==> src/rtl/uart_pkg.sv <==
// Shared types and defaults for the 6-bit UART transmit path.
package uart_pkg;

   localparam int UART_DATA_W         = 6;
   localparam int UART_FEED_DEPTH_DEF = 16;
   localparam int UART_TMO_DEF        = 15;

   typedef enum logic [1:0] {
      ST_IDLE      = 2'd0,
      ST_START     = 2'd1,
      ST_WAIT_BS   = 2'd2,
      ST_WAIT_DONE = 2'd3
   } feed_state_t;

endpackage

==> src/rtl/uart_feed_fifo.sv <==
// Synchronous word FIFO with wrap-bit pointers and a registered fill level.
module uart_feed_fifo
   import uart_pkg::*;
#(
   parameter int DEPTH = UART_FEED_DEPTH_DEF,
   parameter int W     = UART_DATA_W
) (
   input  logic                   i_clk,
   input  logic                   i_rst_n,
   input  logic [W-1:0]           i_wdata,
   input  logic                   i_push,
   input  logic                   i_pop,
   output logic [W-1:0]           o_rdata,
   output logic                   o_full,
   output logic                   o_empty,
   output logic [$clog2(DEPTH):0] o_level
);

   localparam int AW = $clog2(DEPTH);

   logic [AW:0]  r_wptr;
   logic [AW:0]  r_rptr;
   logic [AW:0]  r_level;
   logic [W-1:0] r_mem [DEPTH];

   logic w_full;
   logic w_empty;
   logic w_do_push;
   logic w_do_pop;

   // Pointers carry one extra wrap bit so full and empty stay distinguishable.
   assign w_empty   = (r_wptr == r_rptr);
   assign w_full    = (r_wptr[AW-1:0] == r_rptr[AW-1:0]) && (r_wptr[AW] != r_rptr[AW]);
   assign w_do_push = i_push && !w_full;
   assign w_do_pop  = i_pop && !w_empty;

   always_ff @(posedge i_clk) begin
      if (w_do_push) begin
         r_mem[r_wptr[AW-1:0]] <= i_wdata;
      end
   end

   always_ff @(posedge i_clk or negedge i_rst_n) begin
      if (!i_rst_n) begin
         r_wptr  <= '0;
         r_rptr  <= '0;
         r_level <= '0;
      end else begin
         if (w_do_push) begin
            r_wptr <= r_wptr + 1'b1;
         end
         if (w_do_pop) begin
            r_rptr <= r_rptr + 1'b1;
         end
         case ({w_do_push, w_do_pop})
            2'b10:   r_level <= r_level + 1'b1;
            2'b01:   r_level <= r_level - 1'b1;
            default: r_level <= r_level;
         endcase
      end
   end

   assign o_rdata = r_mem[r_rptr[AW-1:0]];
   assign o_full  = w_full;
   assign o_empty = w_empty;
   assign o_level = r_level;

endmodule

==> src/rtl/uart_tx_feeder.sv <==
// Buffers producer words and launches them one at a time into the serial transmitter.
// Optional start/busy watchdog enabled by defining UART_FEED_TIMEOUT_EN.
//
// state        | meaning
// ST_IDLE      | no frame in flight; pops the head word when the FIFO is not empty
// ST_START     | start pulse on out_utx_st for this single cycle
// ST_WAIT_BS   | waiting for the transmitter to raise busy (watchdog counts here)
// ST_WAIT_DONE | frame in progress; waiting for busy to drop
module uart_tx_feeder
   import uart_pkg::*;
#(
   parameter int DEPTH = UART_FEED_DEPTH_DEF
`ifdef UART_FEED_TIMEOUT_EN
   ,
   parameter int TMO   = UART_TMO_DEF
`endif
) (
   input  logic                   in_clk,
   input  logic                   in_rst_n,
   input  logic [UART_DATA_W-1:0] in_data,
   input  logic                   in_valid,
   output logic                   out_ready,
   output logic [$clog2(DEPTH):0] out_level,
   output logic [UART_DATA_W-1:0] out_mem,
   output logic                   out_utx_st,
   input  logic                   in_utx_bs,
   output logic                   out_idle,
   output logic                   out_err
);

   feed_state_t            r_state;
   logic [UART_DATA_W-1:0] r_mem;
   logic                   r_st;

   logic [UART_DATA_W-1:0] w_head;
   logic                   w_full;
   logic                   w_empty;
   logic                   w_pop;

   assign w_pop = (r_state == ST_IDLE) && !w_empty;

   uart_feed_fifo #(
      .DEPTH (DEPTH),
      .W     (UART_DATA_W)
   ) u_fifo (
      .i_clk   (in_clk),
      .i_rst_n (in_rst_n),
      .i_wdata (in_data),
      .i_push  (in_valid),
      .i_pop   (w_pop),
      .o_rdata (w_head),
      .o_full  (w_full),
      .o_empty (w_empty),
      .o_level (out_level)
   );

`ifdef UART_FEED_TIMEOUT_EN
   localparam int              CW       = (TMO > 1) ? $clog2(TMO) : 1;
   localparam logic [CW-1:0]   TMO_LOAD = CW'(TMO - 1);

   logic [CW-1:0] r_tmo_cnt;
   logic          r_err;

   // The watchdog is a down-counter; hitting zero without busy abandons the word.
   always_ff @(posedge in_clk or negedge in_rst_n) begin
      if (!in_rst_n) begin
         r_state   <= ST_IDLE;
         r_mem     <= '0;
         r_st      <= 1'b0;
         r_tmo_cnt <= '0;
         r_err     <= 1'b0;
      end else begin
         r_st <= 1'b0;
         case (r_state)
            ST_IDLE: begin
               if (!w_empty) begin
                  r_mem   <= w_head;
                  r_st    <= 1'b1;
                  r_state <= ST_START;
               end
            end
            ST_START: begin
               r_tmo_cnt <= TMO_LOAD;
               r_state   <= ST_WAIT_BS;
            end
            ST_WAIT_BS: begin
               if (in_utx_bs) begin
                  r_state <= ST_WAIT_DONE;
               end else if (r_tmo_cnt == '0) begin
                  r_err   <= 1'b1;
                  r_state <= ST_IDLE;
               end else begin
                  r_tmo_cnt <= r_tmo_cnt - 1'b1;
               end
            end
            ST_WAIT_DONE: begin
               if (!in_utx_bs) begin
                  r_state <= ST_IDLE;
               end
            end
            default: r_state <= ST_IDLE;
         endcase
      end
   end

   assign out_err = r_err;
`else
   always_ff @(posedge in_clk or negedge in_rst_n) begin
      if (!in_rst_n) begin
         r_state <= ST_IDLE;
         r_mem   <= '0;
         r_st    <= 1'b0;
      end else begin
         r_st <= 1'b0;
         case (r_state)
            ST_IDLE: begin
               if (!w_empty) begin
                  r_mem   <= w_head;
                  r_st    <= 1'b1;
                  r_state <= ST_START;
               end
            end
            ST_START: begin
               r_state <= ST_WAIT_BS;
            end
            ST_WAIT_BS: begin
               if (in_utx_bs) begin
                  r_state <= ST_WAIT_DONE;
               end
            end
            ST_WAIT_DONE: begin
               if (!in_utx_bs) begin
                  r_state <= ST_IDLE;
               end
            end
            default: r_state <= ST_IDLE;
         endcase
      end
   end

   assign out_err = 1'b0;
`endif

   assign out_ready  = !w_full;
   assign out_mem    = r_mem;
   assign out_utx_st = r_st;
   assign out_idle   = w_empty && (r_state == ST_IDLE);

endmodule

==> config.mk <==
export PLATFORM = ihp-sg13g2
export DESIGN_NAME = uart_tx_feeder
export DESIGN_NICKNAME = d
export VERILOG_FILES = /design/src/rtl/uart_pkg.sv /design/src/rtl/uart_feed_fifo.sv /design/src/rtl/uart_tx_feeder.sv
export SDC_FILE = /design/constraint.sdc
export NUM_CORES = 1
export LEC_CHECK = 0
export BUFFER_PORTS_ARGS = -buffer_cell sg13g2_buf_1
export CORE_ASPECT_RATIO = 1.4
export CORE_MARGIN = 20
export CORE_UTILIZATION = 62
export CTS_BUF_LIST = sg13g2_buf_8
export CTS_CLUSTER_SIZE = 5
export DETAILED_ROUTE_END_ITERATION = 7
export PLACE_DENSITY = 0.84
export SYNTH_ARGS = -nofsm -noshare
export SYNTH_HDL_FRONTEND = slang
export SYNTH_SLANG_ARGS = --single-unit
==> constraint.sdc <==
create_clock -name in_clk -period 1.7 [get_ports in_clk]
set_clock_uncertainty 0.2 [all_clocks]
set_input_delay 0.17 -clock in_clk [delete_from_list [all_inputs] [get_ports in_clk]]
set_output_delay 0.17 -clock in_clk [all_outputs]
set_load 0.01 [all_outputs]
==> ihp-sg13g2_excerpts/config.mk <==
# Excerpt of ihp-sg13g2/config.mk
# The design's config.mk overrides what is set with ?=.
export DONT_USE_CELLS += \
sg13g2_lgcp_1 \
sg13g2_sighold \
sg13g2_slgcp_1 \
sg13g2_dfrbp_2
export CORE_MARGIN ?= 17.5
export PLACE_DENSITY ?= 0.65
export MIN_ROUTING_LAYER    ?= Metal2
export MAX_ROUTING_LAYER    ?= Metal5
==> ihp-sg13g2_excerpts/tech.lef <==
# Excerpt of ihp-sg13g2/lef/sg13g2_tech.lef
LAYER Metal1
  TYPE ROUTING ;
  DIRECTION HORIZONTAL ;
  PITCH 0.42 ;
  WIDTH 0.16 ;
END Metal1
LAYER Metal2
  TYPE ROUTING ;
  DIRECTION VERTICAL ;
  PITCH 0.48 ;
  WIDTH 0.20 ;
END Metal2
LAYER Metal3
  TYPE ROUTING ;
  DIRECTION HORIZONTAL ;
  PITCH 0.42 ;
  WIDTH 0.20 ;
END Metal3
LAYER Metal4
  TYPE ROUTING ;
  DIRECTION VERTICAL ;
  PITCH 0.48 ;
  WIDTH 0.20 ;
END Metal4
LAYER Metal5
  TYPE ROUTING ;
  DIRECTION HORIZONTAL ;
  PITCH 0.42 ;
  WIDTH 0.20 ;
END Metal5
# Excerpt of ihp-sg13g2/lef/sg13g2_stdcell.lef
SITE CoreSite
  CLASS CORE ;
  SIZE 0.48 BY 3.78 ;
END CoreSite
==> ihp-sg13g2_excerpts/setRC.tcl <==
# Excerpt of ihp-sg13g2/setRC.tcl
# kohm/um and pF/um, for estimates until the routed wires are extracted.
set_layer_rc -layer Metal2 -resistance 2.53519E-03 -capacitance 1.69121E-04
set_layer_rc -layer Metal3 -resistance 1.54329E-03 -capacitance 1.82832E-04
set_layer_rc -layer Metal4 -resistance 6.31424E-04 -capacitance 1.66454E-04
set_layer_rc -layer Metal5 -resistance 6.84051E-04 -capacitance 8.57431E-05
set_wire_rc -signal -resistance 2.07259E-03 -capacitance 1.73072E-04
set_wire_rc -clock -resistance 2.48603E-03 -capacitance 1.44812E-04
==> ihp-sg13g2_excerpts/cells.lib <==
/* Excerpt of the cell library that the flow read, with its values unchanged. It holds, for a
   selection of cell families, the type with the most total area after synthesis. It also covers
   part of the worst setup path after synthesis. Some of that path's arcs have their delay table,
   with only the index points near the path's slews and loads. Where several tables fit an arc's
   edges, the slowest sets its delay; tables that set no delay on this path are left out. Everything
   else is left out. */
/* ihp-sg13g2/lib/sg13g2_stdcell_typ_1p20V_25C.lib */
library (sg13g2_stdcell_typ_1p20V_25C) {
  delay_model : table_lookup;
  capacitive_load_unit (1,pf);
  leakage_power_unit : "1pW";
  time_unit : "1ns";
  voltage_unit : "1V";
  input_threshold_pct_fall : 50;
  input_threshold_pct_rise : 50;
  nom_temperature : 25;
  nom_voltage : 1.2;
  output_threshold_pct_fall : 50;
  output_threshold_pct_rise : 50;
  slew_lower_threshold_pct_fall : 20;
  slew_lower_threshold_pct_rise : 20;
  slew_upper_threshold_pct_fall : 80;
  slew_upper_threshold_pct_rise : 80;
  operating_conditions (sg13g2_stdcell_typ_1p20V_25C) {
    process : 1;
    temperature : 25;
    voltage : 1.2;
  }
  lu_table_template (TIMING_DELAY_7x7ds1) {
    variable_1 : input_net_transition;
    variable_2 : total_output_net_capacitance;
  }
  cell (sg13g2_a21oi_1) {
    area : 9.072;
    pin (Y) {
      direction : "output";
      function : "!((A1*A2)+B1)";
      timing () {
        related_pin : "A2";
        timing_sense : negative_unate;
        timing_type : combinational;
        cell_fall (TIMING_DELAY_7x7ds1) {
          index_1 ("0.0186, 0.0966");
          index_2 ("0.001, 0.0234");
          values ( \
            "0.0437264, 0.138243", \
            "0.0725252, 0.175583" \
          );
        }
      }
    }
    pin (A1) {
      direction : "input";
      capacitance : 0.00301392;
    }
    pin (A2) {
      direction : "input";
      capacitance : 0.00304949;
    }
    pin (B1) {
      direction : "input";
      capacitance : 0.00287829;
    }
  }
  cell (sg13g2_a22oi_1) {
    area : 10.8486;
    cell_leakage_power : 138.865;
    pin (Y) {
      direction : "output";
      function : "!((A1*A2)+(B1*B2))";
      timing () {
        related_pin : "B1";
        timing_sense : negative_unate;
        timing_type : combinational;
        when : "(A1 * !A2)";
        cell_rise (TIMING_DELAY_7x7ds1) {
          index_1 ("0.0186, 0.0966");
          index_2 ("0.001, 0.0234");
          values ( \
            "0.0570122, 0.189285", \
            "0.0875936, 0.225227" \
          );
        }
      }
    }
    pin (A1) {
      direction : "input";
      capacitance : 0.00310361;
    }
    pin (A2) {
      direction : "input";
      capacitance : 0.00309569;
    }
    pin (B1) {
      direction : "input";
      capacitance : 0.00303787;
    }
    pin (B2) {
      direction : "input";
      capacitance : 0.00301539;
    }
  }
  cell (sg13g2_buf_1) {
    area : 7.2576;
    cell_leakage_power : 110.317;
    pin (X) {
      direction : "output";
      function : "A";
    }
    pin (A) {
      direction : "input";
      capacitance : 0.00226339;
    }
  }
  cell (sg13g2_buf_16) {
    area : 45.36;
    pin (X) {
      direction : "output";
      function : "A";
      timing () {
        related_pin : "A";
        timing_sense : positive_unate;
        timing_type : combinational;
        cell_rise (TIMING_DELAY_7x7ds1) {
          index_1 ("0.0186, 0.0966, 0.174");
          index_2 ("0.001, 0.3744");
          values ( \
            "0.0559696, 0.129942", \
            "0.09361, 0.168776", \
            "0.118026, 0.195208" \
          );
        }
      }
    }
    pin (A) {
      direction : "input";
      capacitance : 0.0170499;
    }
  }
  cell (sg13g2_buf_2) {
    area : 9.072;
    pin (X) {
      direction : "output";
      function : "A";
      timing () {
        related_pin : "A";
        timing_sense : positive_unate;
        timing_type : combinational;
        cell_rise (TIMING_DELAY_7x7ds1) {
          index_1 ("0.0966, 0.174, 0.3294");
          index_2 ("0.078, 0.1296");
          values ( \
            "0.20844, 0.280341", \
            "0.234213, 0.306203", \
            "0.272788, 0.344359" \
          );
        }
      }
    }
    pin (A) {
      direction : "input";
      capacitance : 0.00261926;
    }
  }
  cell (sg13g2_buf_4) {
    area : 14.5152;
    pin (X) {
      direction : "output";
      function : "A";
      timing () {
        related_pin : "A";
        timing_sense : positive_unate;
        timing_type : combinational;
        cell_rise (TIMING_DELAY_7x7ds1) {
          index_1 ("0.0186, 0.0966");
          index_2 ("0.001, 0.0936");
          values ( \
            "0.0708627, 0.146472", \
            "0.112562, 0.189354" \
          );
        }
      }
    }
    pin (A) {
      direction : "input";
      capacitance : 0.00370215;
    }
  }
  cell (sg13g2_dfrbpq_1) {
    area : 48.9888;
    cell_leakage_power : 510.516;
    pin (Q) {
      direction : "output";
      function : "IQ";
      timing () {
        related_pin : "CLK";
        timing_sense : non_unate;
        timing_type : rising_edge;
        cell_rise (TIMING_DELAY_7x7ds1) {
          index_1 ("0.0186, 0.0966");
          index_2 ("0.001, 0.0234");
          values ( \
            "0.156312, 0.221556", \
            "0.193883, 0.259702" \
          );
        }
      }
    }
    pin (CLK) {
      direction : "input";
      capacitance : 0.00276968;
    }
    pin (D) {
      direction : "input";
      capacitance : 0.00141962;
    }
    pin (RESET_B) {
      direction : "input";
      capacitance : 0.00508666;
    }
    ff (IQ,IQN) {
      clear : "RESET_B'";
      clocked_on : "CLK";
      next_state : "D";
    }
  }
  cell (sg13g2_mux2_1) {
    area : 18.144;
    cell_leakage_power : 246.339;
    pin (X) {
      direction : "output";
      function : "(!S*A0)+(S*A1)";
    }
    pin (A0) {
      direction : "input";
      capacitance : 0.00278055;
    }
    pin (A1) {
      direction : "input";
      capacitance : 0.00288461;
    }
    pin (S) {
      direction : "input";
      capacitance : 0.00505031;
    }
  }
  cell (sg13g2_mux4_1) {
    area : 38.1024;
    pin (X) {
      direction : "output";
      function : "(A0*(!S0*!S1))+(A1*(S0*!S1))+(A2*(!S0*S1))+(A3*(S0*S1))";
      timing () {
        related_pin : "S0";
        timing_sense : negative_unate;
        timing_type : combinational;
        when : "(A2 * !A3 * S1)";
        cell_fall (TIMING_DELAY_7x7ds1) {
          index_1 ("0.174, 0.3294");
          index_2 ("0.001, 0.0234, 0.039");
          values ( \
            "0.259685, 0.3404, 0.380296", \
            "0.296848, 0.377372, 0.417106" \
          );
        }
      }
    }
    pin (A0) {
      direction : "input";
      capacitance : 0.0027824;
    }
    pin (A1) {
      direction : "input";
      capacitance : 0.00275974;
    }
    pin (A2) {
      direction : "input";
      capacitance : 0.00278105;
    }
    pin (A3) {
      direction : "input";
      capacitance : 0.00284281;
    }
    pin (S0) {
      direction : "input";
      capacitance : 0.00824878;
    }
    pin (S1) {
      direction : "input";
      capacitance : 0.00501805;
    }
  }
  cell (sg13g2_xnor2_1) {
    area : 14.5152;
    cell_leakage_power : 194.767;
    pin (Y) {
      direction : "output";
      function : "!(A^B)";
    }
    pin (A) {
      direction : "input";
      capacitance : 0.00562179;
    }
    pin (B) {
      direction : "input";
      capacitance : 0.00508831;
    }
  }
}
# ---- Yosys cells after proc, flatten, opt, wreduce, memory -nomap -nowiden
# Memory sizes are Yosys's and may differ from the RTL's. A register that Yosys moved wholly into a read port is not among the register bits.
# Index checks and enable logic that the tools add are counted.
dict set report op_classes {
  eq_ne 11
  add_sub_neg 4
  mux 9
  bitwise 1
  n_reduce_logical 12
}
# operator count
set ops {}
lappend ops {{$add A5 B1 Y5 const B} 3}
lappend ops {{$pmux W5 S2} 1}
lappend ops {{$pmux W2 S4} 1}
lappend ops {{$eq A2 B2 Y1 const B} 3}
lappend ops {{$mux W2} 3}
lappend ops {{$ne A2 B2 Y1 const B} 3}
lappend ops {{$eq A5 B5 Y1} 1}
lappend ops {{$logic_and A1 B1 Y1} 5}
lappend ops {{$sub A5 B1 Y5 const B} 1}
lappend ops {{$eq A2 B1 Y1 const B} 2}
lappend ops {{$eq A4 B4 Y1} 1}
lappend ops {{$mux W1} 4}
lappend ops {{$logic_not A1 Y1} 3}
lappend ops {{$reduce_and A3 Y1} 1}
lappend ops {{$logic_not A2 Y1} 1}
lappend ops {{$reduce_and A2 Y1} 1}
lappend ops {{$reduce_bool A2 Y1} 1}
lappend ops {{$ne A1 B1 Y1} 1}
lappend ops {{$not A1 Y1} 1}
dict set report totals {
  wordCells 43
  output_inout_bits 15
  in_bits 10
  reg_bits 18
  ram_bits 96
  memories 1
}
# memory words word_bits rd rd_ports_with_merged_regs write_ports line
set memory_table {}
lappend memory_table {u_fifo.r_mem 16 6 1 1 1 uart_feed_fifo.sv:24} ;# logic [W-1:0] r_mem [DEPTH];

# ---- Longest topological paths before layout
dict set report logic_depth {
  depth_word 6
  ltp_mapped 9
}

# ---- By module
# From an unflattened synthesis, not the netlist that was laid out.
dict set report hier_totals {
  cells_unflattened 402
  hier_area_um2 10378.4
}
# mod cells_per_inst area_each_um2 instances
set by_module_without_submodules {}
lappend by_module_without_submodules {uart_feed_fifo 378 9745.1 1}
lappend by_module_without_submodules {uart_tx_feeder 24 633.2 1}

# ---- Least setup slack after synthesis
# OpenSTA, ideal clock, no wires.
dict set report synth_path {
  kind {reg2reg}
  start {register u_fifo.r_rptr[0]}
  end {register r_mem[2] (netlist: out_mem[2]), read port of u_fifo.r_mem}
  path_stages_with_launch 8
  arrival_ps 1192
  synth_period_minus_slack_ps 1511
  setup_ps 119
  path_slack_ps 189
  cell_sequence {dfrbpq_1 buf_16 buf_4 buf_2 mux4_1 a22oi_1 a21oi_1 a21o_1}
}
dict set report synth_between {
  elab_chain_len 3
}
# item line
set synth_rtl {}
lappend synth_rtl {{from (decl)} uart_feed_fifo.sv:22} ;# logic [AW:0] r_rptr;
lappend synth_rtl {{from (signal assigned)} uart_feed_fifo.sv:53} ;# r_rptr <= r_rptr + 1'b1;
lappend synth_rtl {{$eq A5 B5 Y1} uart_feed_fifo.sv:32} ;# assign w_empty = (r_wptr == r_rptr);
lappend synth_rtl {{$not A1 Y1 (no line)} --}
lappend synth_rtl {{$reduce_and A2 Y1 (no line)} --}
lappend synth_rtl {{to (decl)} uart_tx_feeder.sv:32} ;# logic [UART_DATA_W-1:0] r_mem;
# Parallel ways exist; a longest one is shown, timed or not.
# A chain may end at the register's enable or synchronous reset.

# ---- Worst setup path in the final report
dict set report layout_path {
  start {register u_fifo.r_rptr[2]}
  end {memory u_fifo.r_mem[12][1] (netlist name)}
}
dict set report layout_between {
  elab_chain_len 6
}
# item line
set layout_rtl {}
lappend layout_rtl {{$eq A4 B4 Y1} uart_feed_fifo.sv:33} ;# assign w_full = (r_wptr[AW-1:0] == r_rptr[AW-1:0]) && (r_wptr[AW] != r_rptr[AW]);
lappend layout_rtl {{$logic_and A1 B1 Y1} uart_feed_fifo.sv:33}
lappend layout_rtl {{$logic_not A1 Y1} uart_feed_fifo.sv:34} ;# assign w_do_push = i_push && !w_full;
lappend layout_rtl {{$logic_and A1 B1 Y1} uart_feed_fifo.sv:34}
lappend layout_rtl {{$mux W1} uart_feed_fifo.sv:38} ;# if (w_do_push) begin
lappend layout_rtl {{$mux W1 (not written as such)} uart_feed_fifo.sv:39} ;# r_mem[r_wptr[AW-1:0]] <= i_wdata;
lappend layout_rtl {{to (decl)} uart_feed_fifo.sv:24}
# Every way passes these cells.

# ---- Use of the excerpt's cells after synthesis
# lib_cell count area_um2
set synth_cells_by_type {}
lappend synth_cells_by_type {dfrbpq_1 120 5878.7}
lappend synth_cells_by_type {mux2_1 101 1832.5}
lappend synth_cells_by_type {mux4_1 24 914.5}
lappend synth_cells_by_type {xnor2_1 15 217.7}
lappend synth_cells_by_type {a22oi_1 14 151.9}
lappend synth_cells_by_type {buf_1 20 145.2}
lappend synth_cells_by_type {buf_2 13 117.9}
lappend synth_cells_by_type {buf_16 2 90.7}
lappend synth_cells_by_type {a21oi_1 8 72.6}
lappend synth_cells_by_type {buf_4 4 58.1}
lappend synth_cells_by_type {{other types (24)} 87 929.0}
lappend synth_cells_by_type {{all cells} 408 10408.7}

# ---- Slew, load and delay along the worst setup path after synthesis
# OpenSTA, ideal clock, no wires.
dict set report synth_launch {
  kind {reg2reg}
  launch_clock_arrival_ns 0.0000
}
# lib_cell pins edge_in_out in_slew_ns fanout load_pF arc_delay_ns
set synth_path_arcs {}
lappend synth_path_arcs {dfrbpq_1 {CLK -> Q} {rise -> rise} 0.0000 1 0.0173 0.1948}
lappend synth_path_arcs {buf_16 {A -> X} {rise -> rise} 0.0798 3 0.0113 0.0876}
lappend synth_path_arcs {buf_4 {A -> X} {rise -> rise} 0.0198 10 0.0911 0.1451}
lappend synth_path_arcs {buf_2 {A -> X} {rise -> rise} 0.1046 10 0.0983 0.2394}
lappend synth_path_arcs {mux4_1 {S0 -> X} {rise -> fall} 0.2083 1 0.0029 0.2747}
lappend synth_path_arcs {a22oi_1 {B1 -> Y} {fall -> rise} 0.0409 1 0.0031 0.0783}
lappend synth_path_arcs {a21oi_1 {A2 -> Y} {rise -> fall} 0.0694 1 0.0026 0.0695}
lappend synth_path_arcs {a21o_1 {B1 -> X} {fall -> fall} 0.0447 1 0.0014 0.1022}
dict set report synth_capture {
  arrival_ns 1.1917
  required_time_ns 1.3811
  path_slack_ns 0.1894
}

==> summary.md <==
| Metric | Value |
|---|---|
| Routed WL per cell | a little under 30 um |
| Leakage | 335 nW |
| GPL Wtd Cong | ~0.47 |
| GRT busiest layer | Metal2 |
| Syn Area/Cell | between 20 and 30 um^2 |
| Layout area overhead | 19.3% |
| N_taps | 0 |
| Clk root buf | buf_8 |
| GR Util Metal4 | less than 1% |
| Row count | 39 |
| First-pass DRT Iterations | 4 |
| Worst hold margin | 0.0415 ns |
| CTS H-tree lvls | 5 |
| Synth warn | 1 |
| DRC violations left | 0 |
| Metal3 GRT Util | between 10% and 20% |
| PwrDens | slightly below 1000 nW/um^2 |
| Initial Util | about two thirds |
| Pwr Total | ~12 mW |
| Die area | about 29,000 um^2 |
| Leading cell types in the layout, fill and taps excluded | 119 x dfrbpq_1, 101 x mux2_1, 96 x tiehi, 65 x buf_1, 49 x buf_8 |
| Layout Nets | 597 |
| Gr usage total | under 10% |
| 1st-iter DRT viols | ~230 |
| Max Slew Vio Count | 0 |
| Fin crit share | 96.8% |
| CTS Buf Count | 49 |
| Final hold viol count | 0 |
| Die height | around 190 um |
| FILL cells | ~560 |
| Count of maximum capacitance violations | 0 |
| Crit path DAT | 1.62 ns |
| IO Port Bufs | 23 |
| Antenna viol nets, final | 0 |
| Clk Latency, worst-skew pair | 0.30 ns |
| Startpoint types | flip-flop |
| Ratio of cells with drive above 1 in the final layout | 11.6% |
| GRT overflow | 0 |
| Hold Path Class | in -> reg |
| TNS Setup | 0 ns |
| Clk sinks | between 100 and 150 |
| Core box area | 16,100 um^2 |
| Crit-path max FO | 6 |
| Antenna violations before repair | 0 |
| Yosys cell types | 34 |
| Worst EP required | between 1.5 and 2 ns |
| First-pass GRT wire length | around 27 mm |
| # IOs | 25 |
| Commonest non-fill, non-tap cell in the layout | dfrbpq_1 |
| Vias in the first global route | slightly below 4,000 |
| Worst-path clk slew | around 0.02 ns |
| Vias | approximately 3,700 |
| Slew @ Worst Pin | around 0.55 ns |
| Total Wirelength | 17.3 mm |
| Vias per cell | 6.19 |
| Clock Tree Buf Depth | 3 |
| Max IR drop VDD | 0.00762 V |
| Global Route Metal2 Usage | between 20% and 30% |
| Highest clock rate | ~0.61 GHz |
| Synth Flop Type | dfrbpq_1 |
| TritonCTS clock tree | done |
| Register area | 5880 um^2 |
| Register area share after synthesis | a little under three fifths |
| HPWL after DPL | 12.3 mm |
| Status | finished with violations |
| Worst Setup Path Type | reg -> reg |
| Multi-input logic area | between 3000 and 4000 um^2 |
| Critical path capture point type | flip-flop |
| Horiz. Die Dim | around 150 um |
| Mapped Cells | 408 |
| Final setup viols | 0 |
| Min Tclk post-route | about 1.6 ns |
| Max-fanout violation count | 1 |
| Largest net degree at the start of global routing | 17 |
| Relative slew slack | between 70% and 80% |
| Fin util | 77.3% |
| Mapped Area | 10,400 um^2 |
| Violated checks | fanout limit |
| Ant. Diodes | 0 |
| Synth Register Bits | 120 |
## worst paths after layout
| kind | start | end | slack, ns | depth (start not counted) |
|---|---|---|---|---|
| hold / removal | in_data[3] | u_fifo.r_mem[7][3]$_DFFE_PP_ | 0.04 | 3 |
| setup reg to reg | u_fifo.r_rptr[2]$_DFFE_PN0P_ | u_fifo.r_mem[12][1]$_DFFE_PP_ | 0.05 | 6 |
| hold reg to reg | r_state[0]$_DFFE_PN0P_ | r_state[1]$_DFFE_PN0P_ | 0.09 | 1 |
| max in group asynchronous | in_rst_n | out_mem[0]$_DFFE_PN0P_ | 0.68 | 3 |
| min in group asynchronous | in_rst_n | out_mem[2]$_DFFE_PN0P_ | 0.33 | 2 |
| setup / recovery | u_fifo.r_rptr[2]$_DFFE_PN0P_ | u_fifo.r_mem[12][1]$_DFFE_PP_ | 0.05 | 6 |
## repair_timing
item                                   CTS  global route
gates resized for setup                  0             2
endpoints found under the hold margin   11             0
hold buffers                             4             0
setup endpoints to repair                0            41
setup buffers                            0             5
## stage by stage
| stage | cells | setup slack (ns) | instance area (um^2) |
|---|---|---|---|
| 5_1_grt | 593 | -0.0152 | 12400 |
| 6_report | 593 | 0.0549 | 12400 |
| 3_3_place_gp | 527 | 0.0393 | 11100 |
| 4_1_cts | 588 | 0.00476 | 12300 |
| 2_1_floorplan | 503 | 0.189 | 11100 |
| 3_5_place_dp | 527 | 0.0119 | 11100 |
## Yosys cell counts (all sizes together), types with 2 or more instances
cell type,count,share of area [%]
nor4,3,0.42
dfrbpq,120,56
or2,2,0.17
mux2,101,18
nor2,15,1.2
nand2b,3,0.26
and2,6,0.52
xnor2,15,2.1
nand2,11,0.94
nand4,7,0.73
nor2b,8,0.70
o21ai,2,0.17
a21oi,10,0.98
nand3,3,0.26
nor3,2,0.17
inv,2,0.12
buf,43,4.9
xor2,6,0.84
a22oi,14,1.5
a21o,7,0.85
mux4,24,8.8
## where the power goes
part           switching (mW)  internal, mW
Combinational            1.28          1.76
Clock                   0.957          2.12
Sequential              0.533          5.68
## worst max-delay path: stages, from the launching register on
cell and delay (ns):
dfrbpq_1 0.21, xnor2_1 0.14, nand4_1 0.07, buf_2 0.10
o21ai_1 0.09, nor4_2 0.45, mux2_1 0.27
## routing by layer
layer,wire (um),vias to the layer above,share of wire (%)
Metal3,6810,104,39
Metal1,-,1860,-
Metal5,26,-,0.15
Metal2,9720,1702,56
Metal4,766,3,4.4
## sequential cells by signal, summed over array words and instances, names as in the netlist
register        flops
u_fifo.r_wptr       5
out_utx_st          1
r_state             2
u_fifo.r_mem       96
out_mem             6
u_fifo.o_level      5
u_fifo.r_rptr       5
## final cells by class
cell class,count,share of cell area [%]
timing repair buffer,76,5.01
clock buffer,49,9.31
tie,97,5.67
multi-input combinational,241,32.2
sequential,120,47.4
inverter,2,0.102
clock inverter,8,0.351
## cells by family (layout without fill, tap and decap cells)
family / after synthesis / after routing / synth area share, %
other: 2 / 97 / 0.139
muxes: 125 / 125 / 26.4
DFF: 120 / 120 / 56.5
xor gates and xnor gates: 21 / 21 / 2.93
buffers and inverters: 45 / 135 / 4.99
AOI/OAI and AO/OA: 34 / 34 / 3.60
and+or+nand+nor: 61 / 61 / 5.47
Power figures use the tool's default switching activity.
